## src/rtl/search_scheduler_if.sv

```systemverilog
// search_scheduler_if: control/status bundle between the board glue and the search scheduler.
// master = board glue / lane side driving controls and flags; slave = search_scheduler.
interface search_scheduler_if #(
    parameter int unsigned LANES_LOG2 = 3,
    parameter int unsigned CNT_W      = 29
);
    localparam int unsigned LANES = 2 ** LANES_LOG2;

    logic                 enable;
    logic                 start;
    logic [CNT_W-1:0]     base_in;
    logic [CNT_W-1:0]     limit_in;
    logic [LANES-1:0]     lane_found;
    logic [CNT_W-1:0]     counter_out;
    logic                 issue_valid;
    logic                 busy;
    logic                 paused;
    logic                 found;
    logic                 done;
    logic [31:0]          found_candidate;
    logic [31:0]          issue_count;
    logic [31:0]          stall_count;

    modport master (
        output enable, start, base_in, limit_in, lane_found,
        input  counter_out, issue_valid, busy, paused, found, done,
               found_candidate, issue_count, stall_count
    );

    modport slave (
        input  enable, start, base_in, limit_in, lane_found,
        output counter_out, issue_valid, busy, paused, found, done,
               found_candidate, issue_count, stall_count
    );
endinterface

```

## src/rtl/search_scheduler.sv

```systemverilog
// search_scheduler: issues block indices to the MD5 hash lanes, supports pause, inclusive
// range and drain, and attributes lane hits through a latency-matched issue history.
// Optional macro SEARCH_STATS_EN enables the issue/stall statistics counters; when it is
// undefined issue_count and stall_count are tied to zero.
module search_scheduler #(
    parameter int unsigned LANES_LOG2 = 3,
    parameter int unsigned CNT_W      = 29,
    parameter int unsigned PIPE_LAT   = 64
) (
    input logic              CLK,
    input logic              CPU_RESETN,
    search_scheduler_if.slave bus
);
    localparam int unsigned LANES  = 2 ** LANES_LOG2;
    localparam int unsigned DRN_W  = $clog2(PIPE_LAT + 1);
    localparam int unsigned CAND_W = CNT_W + LANES_LOG2;

    localparam logic [2:0] S_IDLE  = 3'd0;
    localparam logic [2:0] S_RUN   = 3'd1;
    localparam logic [2:0] S_PAUSE = 3'd2;
    localparam logic [2:0] S_DRAIN = 3'd3;
    localparam logic [2:0] S_FOUND = 3'd4;
    localparam logic [2:0] S_EXH   = 3'd5;

    logic [2:0]          r_state, w_state_nxt;
    logic [CNT_W-1:0]    r_idx, w_idx_nxt;
    logic [CNT_W-1:0]    r_limit, w_limit_nxt;
    logic [DRN_W-1:0]    r_drain, w_drain_nxt;
    logic                r_issue_valid, w_issue_valid_nxt;
    logic                r_busy, w_busy_nxt;
    logic                r_paused, w_paused_nxt;
    logic                r_found, w_found_nxt;
    logic                r_done, w_done_nxt;
    logic [CAND_W-1:0]   r_cand, w_cand_nxt;
    logic [PIPE_LAT-1:0] r_hv;
    logic [CNT_W-1:0]    r_hi [PIPE_LAT];
    logic [LANES_LOG2-1:0] w_lane;
    logic                w_hit;

    // Lowest-numbered asserted lane wins attribution
    always_comb begin
        w_lane = '0;
        for (int i = int'(LANES) - 1; i >= 0; i--) begin
            if (bus.lane_found[i]) w_lane = LANES_LOG2'(i);
        end
    end

    // A hit needs a valid tail entry while a search is active
    assign w_hit = r_hv[PIPE_LAT-1] && (bus.lane_found != '0) &&
                   (r_state == S_RUN || r_state == S_PAUSE || r_state == S_DRAIN);

    // State register
    always_ff @(posedge CLK) begin
        if (!CPU_RESETN) r_state <= S_IDLE;
        else             r_state <= w_state_nxt;
    end

    // Next-state and next-output logic
    always_comb begin
        w_state_nxt = r_state;
        w_idx_nxt   = r_idx;
        w_limit_nxt = r_limit;
        w_drain_nxt = r_drain;
        w_found_nxt = r_found;
        w_done_nxt  = r_done;
        w_cand_nxt  = r_cand;
        case (r_state)
            S_IDLE, S_FOUND, S_EXH: begin
                if (bus.start) begin
                    w_idx_nxt   = bus.base_in;
                    w_limit_nxt = bus.limit_in;
                    w_found_nxt = 1'b0;
                    w_done_nxt  = 1'b0;
                    w_cand_nxt  = '0;
                    if (bus.limit_in < bus.base_in) begin
                        w_state_nxt = S_DRAIN;
                        w_drain_nxt = DRN_W'(PIPE_LAT - 1);
                    end else if (bus.enable) begin
                        w_state_nxt = S_RUN;
                    end else begin
                        w_state_nxt = S_PAUSE;
                    end
                end
            end
            S_RUN: begin
                if (r_idx == r_limit) begin
                    w_state_nxt = S_DRAIN;
                    w_drain_nxt = DRN_W'(PIPE_LAT - 1);
                end else begin
                    w_idx_nxt = r_idx + CNT_W'(1);
                    if (!bus.enable) w_state_nxt = S_PAUSE;
                end
            end
            S_PAUSE: begin
                if (bus.enable) w_state_nxt = S_RUN;
            end
            S_DRAIN: begin
                if (r_drain == '0) begin
                    w_state_nxt = S_EXH;
                    w_done_nxt  = 1'b1;
                end else begin
                    w_drain_nxt = r_drain - DRN_W'(1);
                end
            end
            default: w_state_nxt = S_IDLE;
        endcase
        // Match overrides every other transition in the same cycle
        if (w_hit) begin
            w_state_nxt = S_FOUND;
            w_idx_nxt   = r_idx;
            w_found_nxt = 1'b1;
            w_done_nxt  = 1'b1;
            w_cand_nxt  = {r_hi[PIPE_LAT-1], w_lane};
        end
        w_issue_valid_nxt = (w_state_nxt == S_RUN);
        w_paused_nxt      = (w_state_nxt == S_PAUSE);
        w_busy_nxt        = (w_state_nxt == S_RUN) || (w_state_nxt == S_PAUSE) ||
                            (w_state_nxt == S_DRAIN);
    end

    // Datapath and output registers
    always_ff @(posedge CLK) begin
        if (!CPU_RESETN) begin
            r_idx         <= '0;
            r_limit       <= '0;
            r_drain       <= '0;
            r_issue_valid <= 1'b0;
            r_busy        <= 1'b0;
            r_paused      <= 1'b0;
            r_found       <= 1'b0;
            r_done        <= 1'b0;
            r_cand        <= '0;
        end else begin
            r_idx         <= w_idx_nxt;
            r_limit       <= w_limit_nxt;
            r_drain       <= w_drain_nxt;
            r_issue_valid <= w_issue_valid_nxt;
            r_busy        <= w_busy_nxt;
            r_paused      <= w_paused_nxt;
            r_found       <= w_found_nxt;
            r_done        <= w_done_nxt;
            r_cand        <= w_cand_nxt;
        end
    end

    // History valid bits shift every cycle; reset and a hit flush them
    always_ff @(posedge CLK) begin
        if (!CPU_RESETN || w_hit) r_hv <= '0;
        else                      r_hv <= {r_hv[PIPE_LAT-2:0], r_issue_valid};
    end

    // History indices shift every cycle; only meaningful under their valid bit
    always_ff @(posedge CLK) begin
        r_hi[0] <= r_idx;
        for (int unsigned i = 1; i < PIPE_LAT; i++) r_hi[i] <= r_hi[i-1];
    end

    assign bus.counter_out     = r_idx;
    assign bus.issue_valid     = r_issue_valid;
    assign bus.busy            = r_busy;
    assign bus.paused          = r_paused;
    assign bus.found           = r_found;
    assign bus.done            = r_done;
    assign bus.found_candidate = 32'(r_cand);

`ifdef SEARCH_STATS_EN
    logic [31:0] r_issue_cnt, r_stall_cnt;
    logic        w_start_acc;

    assign w_start_acc = bus.start &&
                         (r_state == S_IDLE || r_state == S_FOUND || r_state == S_EXH);

    // Saturating issue/stall counters, cleared by an accepted start
    always_ff @(posedge CLK) begin
        if (!CPU_RESETN || w_start_acc) begin
            r_issue_cnt <= '0;
            r_stall_cnt <= '0;
        end else begin
            if (r_issue_valid && r_issue_cnt != '1)        r_issue_cnt <= r_issue_cnt + 32'd1;
            if (r_state == S_PAUSE && r_stall_cnt != '1)   r_stall_cnt <= r_stall_cnt + 32'd1;
        end
    end

    assign bus.issue_count = r_issue_cnt;
    assign bus.stall_count = r_stall_cnt;
`else
    assign bus.issue_count = '0;
    assign bus.stall_count = '0;
`endif

endmodule

```

## src/flat_wrapper.sv

```systemverilog
// flat-port wrapper written by rule: the top's interface ports become plain ports
module search_scheduler_flat 
#(
    parameter int unsigned LANES_LOG2 = 3,
    parameter int unsigned CNT_W      = 29,
    parameter int unsigned PIPE_LAT   = 64
)
  (CLK, CPU_RESETN, bus_enable, bus_start, bus_base_in, bus_limit_in, bus_lane_found, bus_counter_out, bus_issue_valid, bus_busy, bus_paused, bus_found, bus_done, bus_found_candidate, bus_issue_count, bus_stall_count);
  search_scheduler_if #(.LANES_LOG2(LANES_LOG2), .CNT_W(CNT_W)) bus_i ();
  input logic CLK;
  input logic CPU_RESETN;
  input wire logic [$bits(bus_i.enable)-1:0] bus_enable;
  input wire logic [$bits(bus_i.start)-1:0] bus_start;
  input wire logic [$bits(bus_i.base_in)-1:0] bus_base_in;
  input wire logic [$bits(bus_i.limit_in)-1:0] bus_limit_in;
  input wire logic [$bits(bus_i.lane_found)-1:0] bus_lane_found;
  output wire logic [$bits(bus_i.counter_out)-1:0] bus_counter_out;
  output wire logic [$bits(bus_i.issue_valid)-1:0] bus_issue_valid;
  output wire logic [$bits(bus_i.busy)-1:0] bus_busy;
  output wire logic [$bits(bus_i.paused)-1:0] bus_paused;
  output wire logic [$bits(bus_i.found)-1:0] bus_found;
  output wire logic [$bits(bus_i.done)-1:0] bus_done;
  output wire logic [$bits(bus_i.found_candidate)-1:0] bus_found_candidate;
  output wire logic [$bits(bus_i.issue_count)-1:0] bus_issue_count;
  output wire logic [$bits(bus_i.stall_count)-1:0] bus_stall_count;
  assign bus_i.enable = bus_enable;
  assign bus_i.start = bus_start;
  assign bus_i.base_in = bus_base_in;
  assign bus_i.limit_in = bus_limit_in;
  assign bus_i.lane_found = bus_lane_found;
  assign bus_counter_out = bus_i.counter_out;
  assign bus_issue_valid = bus_i.issue_valid;
  assign bus_busy = bus_i.busy;
  assign bus_paused = bus_i.paused;
  assign bus_found = bus_i.found;
  assign bus_done = bus_i.done;
  assign bus_found_candidate = bus_i.found_candidate;
  assign bus_issue_count = bus_i.issue_count;
  assign bus_stall_count = bus_i.stall_count;
  search_scheduler #(.LANES_LOG2(LANES_LOG2), .CNT_W(CNT_W), .PIPE_LAT(PIPE_LAT)) u_core (.CLK(CLK), .CPU_RESETN(CPU_RESETN), .bus(bus_i));
endmodule
```

## config.mk

```make
export PLATFORM = ihp-sg13g2
export DESIGN_NAME = search_scheduler_flat
export DESIGN_NICKNAME = d
export VERILOG_FILES = /design/src/rtl/search_scheduler_if.sv /design/src/rtl/search_scheduler.sv /design/src/flat_wrapper.sv
export SDC_FILE = /design/constraint.sdc
export NUM_CORES = 1
export LEC_CHECK = 0
export ABC_AREA = 1
export BUFFER_PORTS_ARGS = -buffer_cell sg13g2_buf_2
export CAP_MARGIN = 20
export CORE_MARGIN = 35
export CORE_UTILIZATION = 55
export CTS_CLUSTER_DIAMETER = 80
export DETAILED_ROUTE_END_ITERATION = 8
export HOLD_SLACK_MARGIN = 0.08
export PLACE_DENSITY = 0.8
export SYNTH_ARGS = -nofsm -noshare
export SYNTH_HDL_FRONTEND = slang
export SYNTH_SLANG_ARGS = --single-unit
```

## constraint.sdc

```tcl
create_clock -name CLK -period 3.6 [get_ports CLK]
set_input_delay 0.72 -clock CLK [delete_from_list [all_inputs] [get_ports CLK]]
set_output_delay 0.72 -clock CLK [all_outputs]
set_load 0.02 [all_outputs]
```

Word-level counts from Yosys, hierarchy flattened
Memories as Yosys holds them, arrays and structs flattened.
Cells that the tools add are included.
- add/subtract/negate cells: 2
- order comparisons: 1
- equal/unequal tests: 16
- multiplexer cells: 34
- bitwise logic cells: 1
- reductions and logical operators: 22
- operators by type and width (kind ; number):
    $mux 32 ; 3
    $mux 29 ; 2
    $pmux 29 s2 ; 1
    $mux 3 ; 15
    $add 29x1->29 const B ; 1
    $eq 29x29->1 ; 1
    $lt 29x29->1 ; 1
    $mux 7 ; 4
    $pmux 7 s3 ; 1
    $eq 3x2->1 const B ; 4
    $pmux 3 s4 ; 1
    $ne 2x2->1 const B ; 4
    $reduce_bool 8->1 ; 1
    $logic_not 7->1 ; 1
    $sub 7x1->7 const B ; 1
    $eq 3x1->1 const B ; 2
    $eq 3x3->1 const B ; 2
    $ne 3x2->1 const B ; 2
    $reduce_bool 2->1 ; 3
    $reduce_bool 3->1 ; 2
    $logic_or 1x1->1 ; 5
    $mux 1 ; 5
    $reduce_and 5->1 ; 1
    $reduce_and 2->1 ; 2
    10 further kinds ; 11
- register bits after elaboration: 169
- RAM bits: 1856
- bits of input ports: 70
- output and inout port bits: 130
- logic and storage cells: 88
- memories kept: 1
- memories (name ; depth ; bits a word ; read ports ; clocked after Yosys merged registers in ; write ports ; RTL line ; source):
    u_core.r_hi ; 64 ; 29 ; 64 ; 0 ; 64 ; search_scheduler.sv:36 ; logic [CNT_W-1:0] r_hi [PIPE_LAT];

Longest topological paths before layout
Gate-level depths: netlist (run 1).
- word-level depth: 9
- depth in mapped cells: 23
- gate-level depth less buffers: 23

Worst setup path after synthesis (run 1)
Ideal clock, no wire load.
- path kind: input to register
- start: input bus_lane_found[0]
- end: register u_core.r_idx[8], in the netlist u_core.bus.counter_out[8]
- arrival time: 1.827 ns
- setup slack: 1.635 ns
- stages on the path: 11
- path buffers: 2
- cells stage by stage: nor4_1 > nand2_1 > nand2_1 > inv_1 > nor3_1 > nand2_1 > buf_1 > inv_1 > buf_1 > o21ai_1 > a221oi_1
- word-level cells in the longest chain between the ends: 5
- RTL lines (element ; RTL line ; source):
    from (decl) ; flat_wrapper.sv:16 ; input wire logic [$bits(bus_i.lane_found)-1:0] bus_lane_found;
    $reduce_bool 8->1 ; search_scheduler.sv:49 ; assign w_hit = r_hv[PIPE_LAT-1] && (bus.lane_found != '0) &&
    $logic_and 1x1->1 (2 in a row) ; search_scheduler.sv:49 ;
    $not 1->1 (no line) ; - ;
    $reduce_and 4->1 (no line) ; - ;
    to (signal assigned) ; search_scheduler.sv:134 ; r_idx <= w_idx_nxt;
    to (decl) ; search_scheduler.sv:26 ; logic [CNT_W-1:0] r_idx, w_idx_nxt;
Every way passes these cells.
A chain may end at the register's enable or synchronous reset.

Worst setup path after layout (run 1)
- start: register u_core.r_idx[0], in the netlist u_core.bus.counter_out[0]
- end: register u_core.r_idx[25], in the netlist u_core.bus.counter_out[25]
- word-level cells in the longest chain between the ends: 3
- RTL lines (element ; RTL line):
    $add 29x1->29 / $eq 29x29->1 (equally long branches) ; search_scheduler.sv:90, search_scheduler.sv:86
    $mux 29 / $ne 2x2->1 (equally long branches) ; -
    $pmux 29 s2 / $reduce_and 4->1 (equally long branches) ; -
Several ways; a longest one is shown, not always the timed one. The select of a mux whose other input is x is not followed.

==> impl_summary.md, run 1 <==
Floorplanning
Across the placement rows, the number of tap cells is 0. The width of the die is 509 um. The area of the placeable core is 0.191 mm2.

The area of the die is 0.259 mm2. Pin placement for this block handled 200 I/O pins. For this configuration, the core starts out at a cell density of 55.6%. The floorplan row count is 115. The overall die height is 509 um.

Timing
After layout, the worst setup slack is 1.06 ns. After layout, the minimum clock period comes to 2.54 ns. Setup repair after global routing left no endpoint under its margin.

Headroom to the max-slew limit came out at 81.7%. The final-report max-slew violation count is 0. At the pin with the least slew margin, the transition time is 0.459 ns. The number of max-fanout violations in the final report is 1. After routing, the total negative slack on setup checks comes to 0 ns. The worst clock skew is 0.00791 ns. Setup violations remaining at the end of the flow were counted as 0. Dividing the final minimum period by the clock period gives 70.5%.

The hold violation total from the final report was 0. The highest clock rate is 0.394 GHz.

Detailed routing
The starting DRC count in detailed routing is 890. The wire length reported by the detailed router is 108 mm. Across all layers, the routed design uses 23,800 vias. The Metal4 wire length is 2.25 mm. The average vias per placed instance is 4.46. The routed length on Metal3 is 42.1 mm. The remaining antenna violation count is 0. The first-pass iteration count of the detailed router is 6. The average wire per cell in the routed design is 20.3 um.

The highest metal layer carrying signal wires in the routed design is Metal5. The detailed-routing wirelength on Metal2 is 63.9 mm. The total DRC errors in the routed layout is 0.

Yosys
The mean post-synth cell area is 37.5 um2. The number of flip-flops and latches in the synthesized netlist is 2,025. The share of the Yosys chip area taken by registers is 93.7%. Synthesis produced a netlist whose cell count is 2,820. The cell taking the most area after synthesis is sg13g2_dfrbpq_1.

The share of the synthesized area in the top cell type is 93.7%. The synthesized netlist occupies a cell area of 0.106 mm2. For this run, the number of Yosys warnings is 1. The distinct cell type count after synthesis is 26. Ranked by total cell area, the synthesized netlist is headed by sg13g2_dfrbpq_1, sg13g2_a21oi_1, sg13g2_buf_1.

Clock tree
The TritonCTS clock tree is built. TritonCTS created 335 clock buffers. The count of hold buffers inserted by post-cts repair is 0. The H-tree was split into 6 levels.

The clock transition time at the flip-flop clock pins of the worst setup and hold paths is 0.02 ns. The clock network latency to the later pin of the worst-skew pair is 0.41 ns. Once the clock tree was built, the resizer swapped 0 gates to a different size.

In this run the deepest clock path goes through 4 buffers. The root buffer cell is sg13g2_buf_16. The number of clock sinks seen by CTS is 2,025. Once the clock tree was built, the setup fixing pass inserted 0 buffers.

Critical path
The start point of the critical path is u_core.bus.counter_out[0]$_SDFFE_PN0P_. The largest individual stage delay along the critical path comes from the cell sg13g2_nand4_1. STA classifies the critical path endpoint as a flop. The reg-to-reg critical path endpoint is u_core.bus.counter_out[25]$_SDFFE_PN0P_.

Data on the critical path arrives at its endpoint at 2.82 ns. The sort of element at the start of the critical path is a flop. The combined buffer and inverter count along the critical path is 0. The worst register-to-register path has a depth of 12. Among cell families on the critical path, the largest total delay comes from simple AND/OR/NAND/NOR gates.

The highest fanout seen on the critical path is 7. In this run the worst setup path terminates at u_core.bus.counter_out[25]$_SDFFE_PN0P_. Walking the worst path, the cells encountered are nand2_2, nor3_2, nand4_1, nor3_2, nand4_1, nor3_2, nand4_1, nor2_2, nand2_2, xnor2_1, o21ai_1, a21oi_1. The startpoint-to-endpoint class of the critical path is reg2reg. The number of stages on the worst setup path is 12. Data on the critical path is required at its endpoint by 3.88 ns. The startpoint of the most critical register-to-register path is u_core.bus.counter_out[0]$_SDFFE_PN0P_.

The peak per-stage delay on the critical path is 0.33 ns. The setup slack of the worst register-to-register path is 1.06 ns.

Place
At the placement stage, the worst setup path has a slack of 0.958 ns. The congestion estimate from routability-driven global placement came to 0.527. The total of buffers placed on input and output ports is 135. The post-placement cell count is 4,991. The detailed placement HPWL is 70.2 mm. The placed instances occupy a cell area of 0.122 mm2.

Pwr
The power per unit of standard cell area is 406 mW/mm2. The worst-case IR drop observed on VDD is 4.22 mV. The cell leakage power is 4.46 uW. Total power for the finished layout comes to 55,700 uW.

Min path
The tightest min-delay check is of the reg2reg type.

GRT
The global route total overflow is 0. The global router's overall resource usage is 5.46%. The number of global-route vias before repair was 26,700. The number of antenna violations at the first check in global routing is 1. Entering global routing, the biggest net connects 17 pins. The first global-routing pass estimated 176 mm of wire.

Finish
The ratio of cells with drive above 1 in the final layout is 9.06%. The antenna cell count is 0. The synthesis-to-finish area growth is 29.6%. After routing the design area is 0.137 mm2. Once layout is complete, the cells apart from fillers number 5,331. The number of nets in the finished design is 5,398.

Run status
The final reports fail on fanout limit. The run finished, with violations left.

Job
The tool flagged a number of max-cap violations equal to 0.
## worst min-delay path by stage
stage,start,endpoint,slack (ns),cells after the start
6_report,u_core.r_hi[0][423]$_DFF_P_,u_core.r_hi[0][452]$_DFF_P_,0.19,0
2_1_floorplan,u_core.r_hi[0][71]$_DFF_P_,u_core.r_hi[0][100]$_DFF_P_,0.18,0
3_5_place_dp,u_core.r_hi[0][86]$_DFF_P_,u_core.r_hi[0][115]$_DFF_P_,0.18,0
4_1_cts,u_core.r_hi[0][412]$_DFF_P_,u_core.r_hi[0][441]$_DFF_P_,0.17,0
5_1_grt,u_core.r_hi[1][131]$_DFF_P_,u_core.r_hi[1][160]$_DFF_P_,0.18,0
3_3_place_gp,u_core.r_hi[0][298]$_DFF_P_,u_core.r_hi[0][327]$_DFF_P_,0.18,0
## cells by family (layout without fill, tap and decap cells)
family | after synthesis | count (layout) | synth area share, %
AOI/OAI and AO/OA | 235 | 235 | 2.17
xor gates and xnor gates | 21 | 21 | 0.288
buffers and inverters | 228 | 652 | 1.36
DFF | 2025 | 2025 | 93.7
other | 2 | 2089 | 0.0137
and+or+nand+nor | 309 | 309 | 2.45
## worst register-to-register path: cells and delay by family (launching register included)
kind            cells  stage delay (ns)
flops               1             0.31
compound gates      2             0.21
xor+xnor            1             0.11
simple gates        9             1.79
## per-layer routing
layer | vias to the layer above | track usage (%)
Metal2 | 9590 | 14.4
Metal3 | 427 | 7.95
Metal4 | 12 | 0.0907
Metal1 | 13700 | -
Metal5 | - | 0
## synth_stat cells
library cell / instances
sg13g2_dfrbpq_1: 2025
sg13g2_inv_1: 122
sg13g2_buf_1: 105
sg13g2_a21oi_1: 98
sg13g2_nand2_1: 83
sg13g2_nor2_1: 79
sg13g2_nor2b_1: 70
sg13g2_o21ai_1: 66
sg13g2_a22oi_1: 59
sg13g2_nand3_1: 18
sg13g2_nor3_1: 14
sg13g2_nand4_1: 12
sg13g2_a221oi_1: 11
sg13g2_xnor2_1: 11
sg13g2_xor2_1: 10
sg13g2_nand2b_1: 8
sg13g2_nor4_1: 8
sg13g2_and2_1: 6
sg13g2_nand3b_1: 4
sg13g2_nor3_2: 4
sg13g2_nand2_2: 2
sg13g2_a21oi_2: 1
sg13g2_buf_2: 1
sg13g2_nor2_2: 1
sg13g2_tiehi: 1
sg13g2_tielo: 1
## layout make-up
cell class,instances,area (um2)
multi-input combinational,565,5200
tie,2089,15200
timing repair buffer,190,1630
fill,6769,53300
clock buffer,337,15300
inverter,122,664
clock inverter,3,23.6
sequential,2025,99200
## per-stage QoR
step                hold WS [ns]  utilization, %
finish                     0.186            72.0
floorplan                  0.184               -
CTS                        0.171            72.0
detailed placement         0.184            64.0
global route               0.177            72.0
global placement           0.184            64.0
## power by group
group	switching (uW)	internal (uW)
registers	465	34500
logic	693	212
clock network	6240	13600
total	7390	48300
## flip-flops by register name, summed over array words and instances (netlist names)
signal                      flops
u_core.r_hi                  1856
u_core.r_hv                    64
u_core.bus.found_candidate     32
u_core.bus.counter_out         29
u_core.r_limit                 29
u_core.r_drain                  7
u_core.r_state                  3
u_core.bus.busy                 1
u_core.bus.done                 1
u_core.bus.found                1
u_core.bus.issue_valid          1
u_core.bus.paused               1
## cell usage in the layout, fill, tap and decap left out, drive strengths merged
cell type,count
dfrbpq,2025
tiehi,2025
buf,527
inv,125
a21oi,99
nand2,85
nor2,80
nor2b,70
o21ai,66
tielo,64
a22oi,59
nand3,18
nor3,18
nand4,12
a221oi,11
xnor2,11
xor2,10
nor4,8
nand2b,8
and2,6
nand3b,4
Power figures use the tool's default switching activity.
==> inputs of run 2 (changes only) <==
CORE_UTILIZATION = 51   (was 55)
PLACE_DENSITY = 0.78   (was 0.8)
clock period = 2.1 ns   (was 3.6 ns; I/O delays follow)
==> run 2 against run 1 <==
The run still ends with fanout limit unresolved. First-iteration DRC count up 11%. Hold slack got worse by 0.0012 ns. Sequential cell count unchanged. Utilization decreased by 4.9 points. Critical path depth grew 2. Critical endpoint is now u_core.bus.counter_out[27]$_SDFFE_PN0P_.
==> impl_summary.md, run 2 (synthesis gave the netlist of run 1 again) <==
Timing
For this run, the top clock speed supported by timing is 0.494 GHz. The final critical path takes up 96.3% of the cycle. Setup repair after global routing could not meet its margin everywhere.

For the pin with the worst max-slew slack, the measured transition is 0.264 ns. The final-report max-slew violation count is 0. The final worst hold slack is 0.185 ns.

The number of endpoints failing setup at the final stage is 0. In this run the tightest slew margin relative to its limit is 89.5%. Once routing completed, OpenROAD measured the worst setup slack at 0.0773 ns. The clock arrives with 0.0119 ns of skew. The hold violation total from the final report was 0. The worst path in the final design needs a cycle of 2.02 ns, including I/O delays and setup.

The number of max-fanout violations in the final report is 1.

Place
The placer's final routability congestion estimate is 0.524. Once detailed placement completed, the half-perimeter wirelength came to 68.8 mm. The post-detailed-placement cell area is 0.122 mm2. The setup slack at placement is 0.0394 ns.

The count of buffers added on input and output ports is 135.

Finish
The number of filler cells placed in the layout is 8,105. The core occupancy in the finished layout is 67.1%. The ratio of cells with drive above 1 in the final layout is 9.12%. The number of flip-flops in the largest register is 1,856. The synthesis-to-finish area growth is 29.8%. The register containing the most flip-flops in the final layout is u_core.r_hi.

The net count of the finished layout is 5,426. Summing all non-filler instances in the final layout gives an area of 0.137 mm2. The library cells used most frequently in the layout, excluding fill and tap cells, are sg13g2_dfrbpq_1, sg13g2_tiehi, sg13g2_buf_16. The antenna cell count is 0.

Run status
The checks that failed: fanout limit. The run finished, with violations left.

Detailed routing
The routed design uses 41.6 mm of Metal3 wire. The total DRC errors in the routed layout is 0. The Metal4 wire length is 2.08 mm. The average wire per cell in the routed design is 19.5 um.

The average vias per placed instance is 4.42. The detailed-routing wirelength on Metal2 is 60.6 mm. The wire length reported by the detailed router is 104 mm. The starting DRC count in detailed routing is 991. For this run, the detailed router's first-pass iteration total came to 5. Once detail routing completed, the nets flagged for antenna violations numbered 0. The number of vias in the routed layout is 23,700.

Floorplanning
After floorplanning, the core was sized to cover 0.205 mm2. Measured along the x axis, the die boundary spans 526 um. Across the placement rows, the number of tap cells is 0. The area of the die is 0.276 mm2.

The floorplan step set the die height to 526 um. 200 I/O pins were placed. The floorplan row count is 119.

The initial utilization of the core area, before any placement, comes to 51.7%.

Critical path
Along the worst path, the maximum fanout reaches 5. The data required time of the critical path is 2.38 ns. The data arrival at the endpoint of the critical path is 2.30 ns. The worst setup path is captured at a flop. The largest individual stage delay along the critical path comes from the cell sg13g2_dfrbpq_1.

STA classifies the critical path startpoint as a flop. On the critical path the largest part of the delay comes from simple AND/OR/NAND/NOR gates. The peak per-stage delay on the critical path is 0.23 ns.

The most used cell along the critical path is sg13g2_nor3_2. The critical path contains buffers and inverters numbering 3 combined. The worst setup path is of the reg2reg kind.

Traced cell by cell, the critical path runs through inv_1, nor3_2, nand4_1, nor3_2, nand4_1, buf_2, nor3_2, nand4_1, buf_1, nor3_2, nand2b_1, nand3_1, nand2_1, a21oi_1.

GRT
Global routing used 4.88% of the available tracks. The first global-routing pass estimated 169 mm of wire. The number of antenna violations at the first check in global routing is 0.

The number of global-route vias before repair is 26,000. Global routing finished with a remaining overflow of 0. Entering global routing, the biggest net connects 17 pins.

Pwr
The maximum resistive drop on vdd is 10.4 mV. The power per unit of standard cell area is 695 mW/mm2. The cell leakage power is 5.31 uW. The overall power of the completed layout is 95,500 uW.

Job
Max-cap violations in this run came to 0.

Clock tree
The root buffer cell is sg13g2_buf_16. After clock tree synthesis, the clock-pin slew on the worst setup and hold paths is 0.02 ns. The TritonCTS clock tree is built. In this run the number of H-tree levels came out at 6.

Clock latency on the worst-skew pair, taken at its later pin, is 0.41 ns. The number of buffers created by CTS is 335. The number of buffers on the longest clock path is 4. Clock tree synthesis found a total of 2,025 sinks.

The count of hold buffers inserted by post-cts repair is 0.

Min path
The type of the worst min-delay path is reg2reg.
==> run 2: changes by cell type in the layout (fill, tap and decap cells not counted) <==
cell / change
sg13g2_buf_1: +22
sg13g2_buf_2: +4
sg13g2_buf_4: +1
sg13g2_buf_8: +1
sg13g2_inv_1: +2
sg13g2_inv_2: -1
sg13g2_nor3_1: -1
sg13g2_nor3_2: +1
==> run 2: worst register-to-register path: cells and delay by family (launching register included) <==
family / cells / stage delay (ns)
compound gates: 1 / 0.09
buf+inv: 3 / 0.32
flops: 1 / 0.23
simple gates: 10 / 1.26
==> run 2: cell type report <==
cell class / count / area, um2 / share of cell area, %
clock inverter: 4 / 27.2 / 0.0198
multi-input combinational: 565 / 5210 / 3.79
clock buffer: 337 / 15300 / 11.1
timing repair buffer: 218 / 1860 / 1.35
sequential: 2025 / 99200 / 72.2
tie: 2089 / 15200 / 11.0
inverter: 122 / 664 / 0.483
==> run 2: report_power, final <==
group	internal (uW)	switching [uW]
clock	23300	10600
sequential	59100	734
combinational	394	1220
==> run 2: final timing paths <==
path / from / endpoint / slack, ns / depth (start not counted)
hold reg to reg: u_core.r_hi[1][534]$_DFF_P_ / u_core.r_hi[1][563]$_DFF_P_ / 0.19 / 0
setup reg to reg: u_core.bus.counter_out[3]$_SDFFE_PN0P_ / u_core.bus.counter_out[27]$_SDFFE_PN0P_ / 0.08 / 14
hold / removal: u_core.r_hi[1][534]$_DFF_P_ / u_core.r_hi[1][563]$_DFF_P_ / 0.19 / 0
setup / recovery: u_core.bus.counter_out[3]$_SDFFE_PN0P_ / u_core.bus.counter_out[27]$_SDFFE_PN0P_ / 0.08 / 14
==> run 2: timing repair <==
item | in CTS | in global routing
gates resized for setup | 0 | 3
endpoints found under the setup margin | 0 | 11
setup buffers | 0 | 4
==> run 2: routing by layer <==
layer | vias to the layer above | share of wire, % | GRT usage [%]
Metal2 | 9477 | 58 | 12.6
Metal4 | 6 | 2.0 | 0.0687
Metal5 | - | 0.016 | 0
Metal1 | 13800 | - | -
Metal3 | 390 | 40 | 7.40
==> run 2: per-stage QoR <==
step	std cells	TNS, ns
finish	5360	0
global route	5360	-0.251
CTS	5356	0
detailed placement	5015	0
global placement	5015	0
floorplan	4907	0
==> inputs of run 3 (changes only) <==
clock period = 1.8 ns   (was 2.1 ns; I/O delays follow)
==> run 3 against run 2 <==
The flow finishes with violations (fanout limit, setup timing). Total power rose by 17%. Non-clock buffer count is 74 higher. Critical path type unchanged. Critical endpoint unchanged. Clock-buffer cell count grew 1.
==> impl_summary.md, run 3 (synthesis gave the netlist of run 1 again) <==
Detailed routing
The first-pass iteration count of the detailed router is 4. The starting DRC count in detailed routing is 924. Across all layers, the routed design uses 24,100 vias. The remaining antenna violation count is 0. The wire length reported by the detailed router is 107 mm. The average vias per placed instance is 4.44. The total DRC errors in the routed layout is 0.

The average wire per cell in the routed design is 19.7 um.

Run status
The checks that failed: fanout limit, setup timing. The run finished, with violations left.

Floorplanning
200 I/O pins were placed. The total area inside the core boundary comes to 0.205 mm2. The die is 526 um tall. The width of the die is 526 um.

The initialized floorplan defines 119 standard-cell rows. The flow inserted 0 tap cells. For this configuration, the core starts out at a cell density of 51.7%.

The area of the die is 0.276 mm2.

Clock tree
In this run the clock root is driven by a sg13g2_buf_16. The clock net in this run drives a total of 2,025 sinks. The number of buffers created by CTS is 335. TritonCTS built the clock tree. For the worst-skew pair, the clock arrives at the later sink with an insertion delay of 0.41 ns. After clock tree synthesis, the clock-pin slew on the worst setup and hold paths is 0.02 ns.

The number of buffers on the longest clock path is 4. The clock tree synthesis step divided the H-tree into 6 levels.

Critical path
Among all stages on the critical path, the largest delay is contributed by sg13g2_dfrbpq_2. The peak per-stage delay on the critical path is 0.21 ns. The sort of element at the start of the critical path is a flop. The type of destination of the critical path is a flop. Data arrives at the worst endpoint at 2.17 ns. By instance count, the cell type seen most on the critical path is sg13g2_nor3_2.

The critical path goes through inv_4, nor3_2, nand4_1, nor3_2, nand4_1, nor3_2, nand4_1, buf_2, nor3_2, nand2b_1, nand3_1, nand2_1, a21oi_1. The startpoint-to-endpoint class of the critical path is reg2reg. Along the worst path, the maximum fanout reaches 3. The data required time of the critical path is 2.08 ns.

Finish
Excluding fillers, the count of instances in the completed layout stands at 5,432. The ratio of cells with drive above 1 in the final layout is 10.2%. Cells fill 67.5% of the core in the end.

The number of flip-flops in the largest register is 1,856. The filler cells instantiated in the layout total 7,991. The number of nets in the finished design is 5,500.

Compared with the post-synthesis result, the final layout area differs by 30.7%. The register with the most flip-flops in the final layout is u_core.r_hi. The antenna cell count is 0. The commonest non-fill, non-tap cell in the layout is sg13g2_tiehi. In the layout the commonest cells are sg13g2_tiehi, sg13g2_dfrbpq_1, sg13g2_buf_16.

Place
The congestion estimate from routability-driven global placement came to 0.532. The detailed placement HPWL is 70.4 mm. The post-placement cell count is 5,042. In this run the tool buffered the top-level ports with 135 buffer cells.

GRT
The first global-routing pass estimated 173 mm of wire. Metal2 is the most crowded layer. The Metal4 usage is 0.203%. The number of global-route vias before repair came to 26,500. The Metal3 track utilization from global routing is 7.49%. In the global route stage, Metal2 resource usage came out at 12.8%. The number of antenna violations at the first check in global routing is 0. In the global route stage, overall resource usage came out at 5.00%. The global route total overflow is 0.

The pin count of the biggest net entering global routing is 17.

Pwr
The maximum resistive drop on vdd is 7.10 mV. The cell leakage power is 5.28 uW. In this run the power density over the cells is 807 mW/mm2.

Timing
Clock skew on the completed layout was measured at 0.00842 ns. The relative max-transition margin is 84.4%. The highest clock rate is 0.529 GHz. The number of max-fanout violations in the final report is 1.

Of the available clock period, the critical path in the final layout requires 105%. The worst path setup slack after routing is -0.0920 ns. The hold violation total from the final report is 0. The final-report max-slew violation count is 0. The post-route setup TNS is -0.784 ns. The measured slew at the worst slew-check pin is 0.390 ns.

Setup repair after global routing could not meet its margin everywhere. The number of endpoints failing setup at the final stage is 15. For the finished layout, the period the worst path requires is 1.89 ns.

Min path
The worst hold path belongs to the class in2reg.

Job
Max-cap violations in this run came to 0.
[run 3: path summary, 6_finish.rpt]
kind | start | to | slack (ns) | cells after the start
setup reg to reg | u_core.bus.counter_out[2]$_SDFFE_PN0P_ | u_core.bus.counter_out[27]$_SDFFE_PN0P_ | -0.09 | 13
setup / recovery | u_core.bus.counter_out[2]$_SDFFE_PN0P_ | u_core.bus.counter_out[27]$_SDFFE_PN0P_ | -0.09 | 13
hold / removal | bus_limit_in[9] | u_core.r_limit[9]$_SDFFE_PN0P_ | 0.15 | 3
hold reg to reg | u_core.r_hi[1][675]$_DFF_P_ | u_core.r_hi[1][704]$_DFF_P_ | 0.18 | 0
[run 3: repair_timing]
action                                  4_1_cts  5_1_grt
hold endpoints to repair                     12        0
hold buffers                                 12        0
endpoints found under the setup margin       24       77
resized for setup                             7       57
setup buffers                                 7       32
cloned                                        0        0
pin swaps                                     8       30
[run 3: through the flow]
step                power (uW)  instance area, um2  worst slack, ns  hold WS (ns)
finish                  112000              138000          -0.0920         0.153
global route            115000              138000           -0.189        0.0918
CTS                     112000              138000          -0.0156        0.0814
detailed placement       72200              122000           -0.133         0.184
global placement         72000              122000          -0.0625         0.184
floorplan                71100              121000          -0.0800         0.184
[run 3: area by class of cell]
| cell class | instances | area, um2 | area share (%) |
|---|---|---|---|
| Sequential cell | 2025 | 99200 | 71.7 |
| Tie cell | 2089 | 15200 | 11.0 |
| Timing Repair Buffer | 292 | 2610 | 1.89 |
| Clock inverter | 1 | 5.44 | 0.00393 |
| Multi-Input combinational cell | 565 | 5360 | 3.87 |
| Clock buffer | 338 | 15300 | 11.1 |
| Inverter | 122 | 693 | 0.501 |
[run 3: report_power, final]
group	internal, uW	switching (uW)
logic	579	1550
clock network	27300	12400
registers	69000	822
total	96900	14800
[run 3: critical path: cells and delay by family (launching register included)]
kind / cells / cell delay [ns]
simple gates: 10 / 1.30
flops: 1 / 0.21
buf+inv: 2 / 0.17
compound gates: 1 / 0.09
[run 3: metal layers]
metal / vias up / routed length, um
Metal1: 14000 / -
Metal2: 9638 / 61900
Metal3: 481 / 42000
Metal4: 8 / 3140
Metal5: - / 11
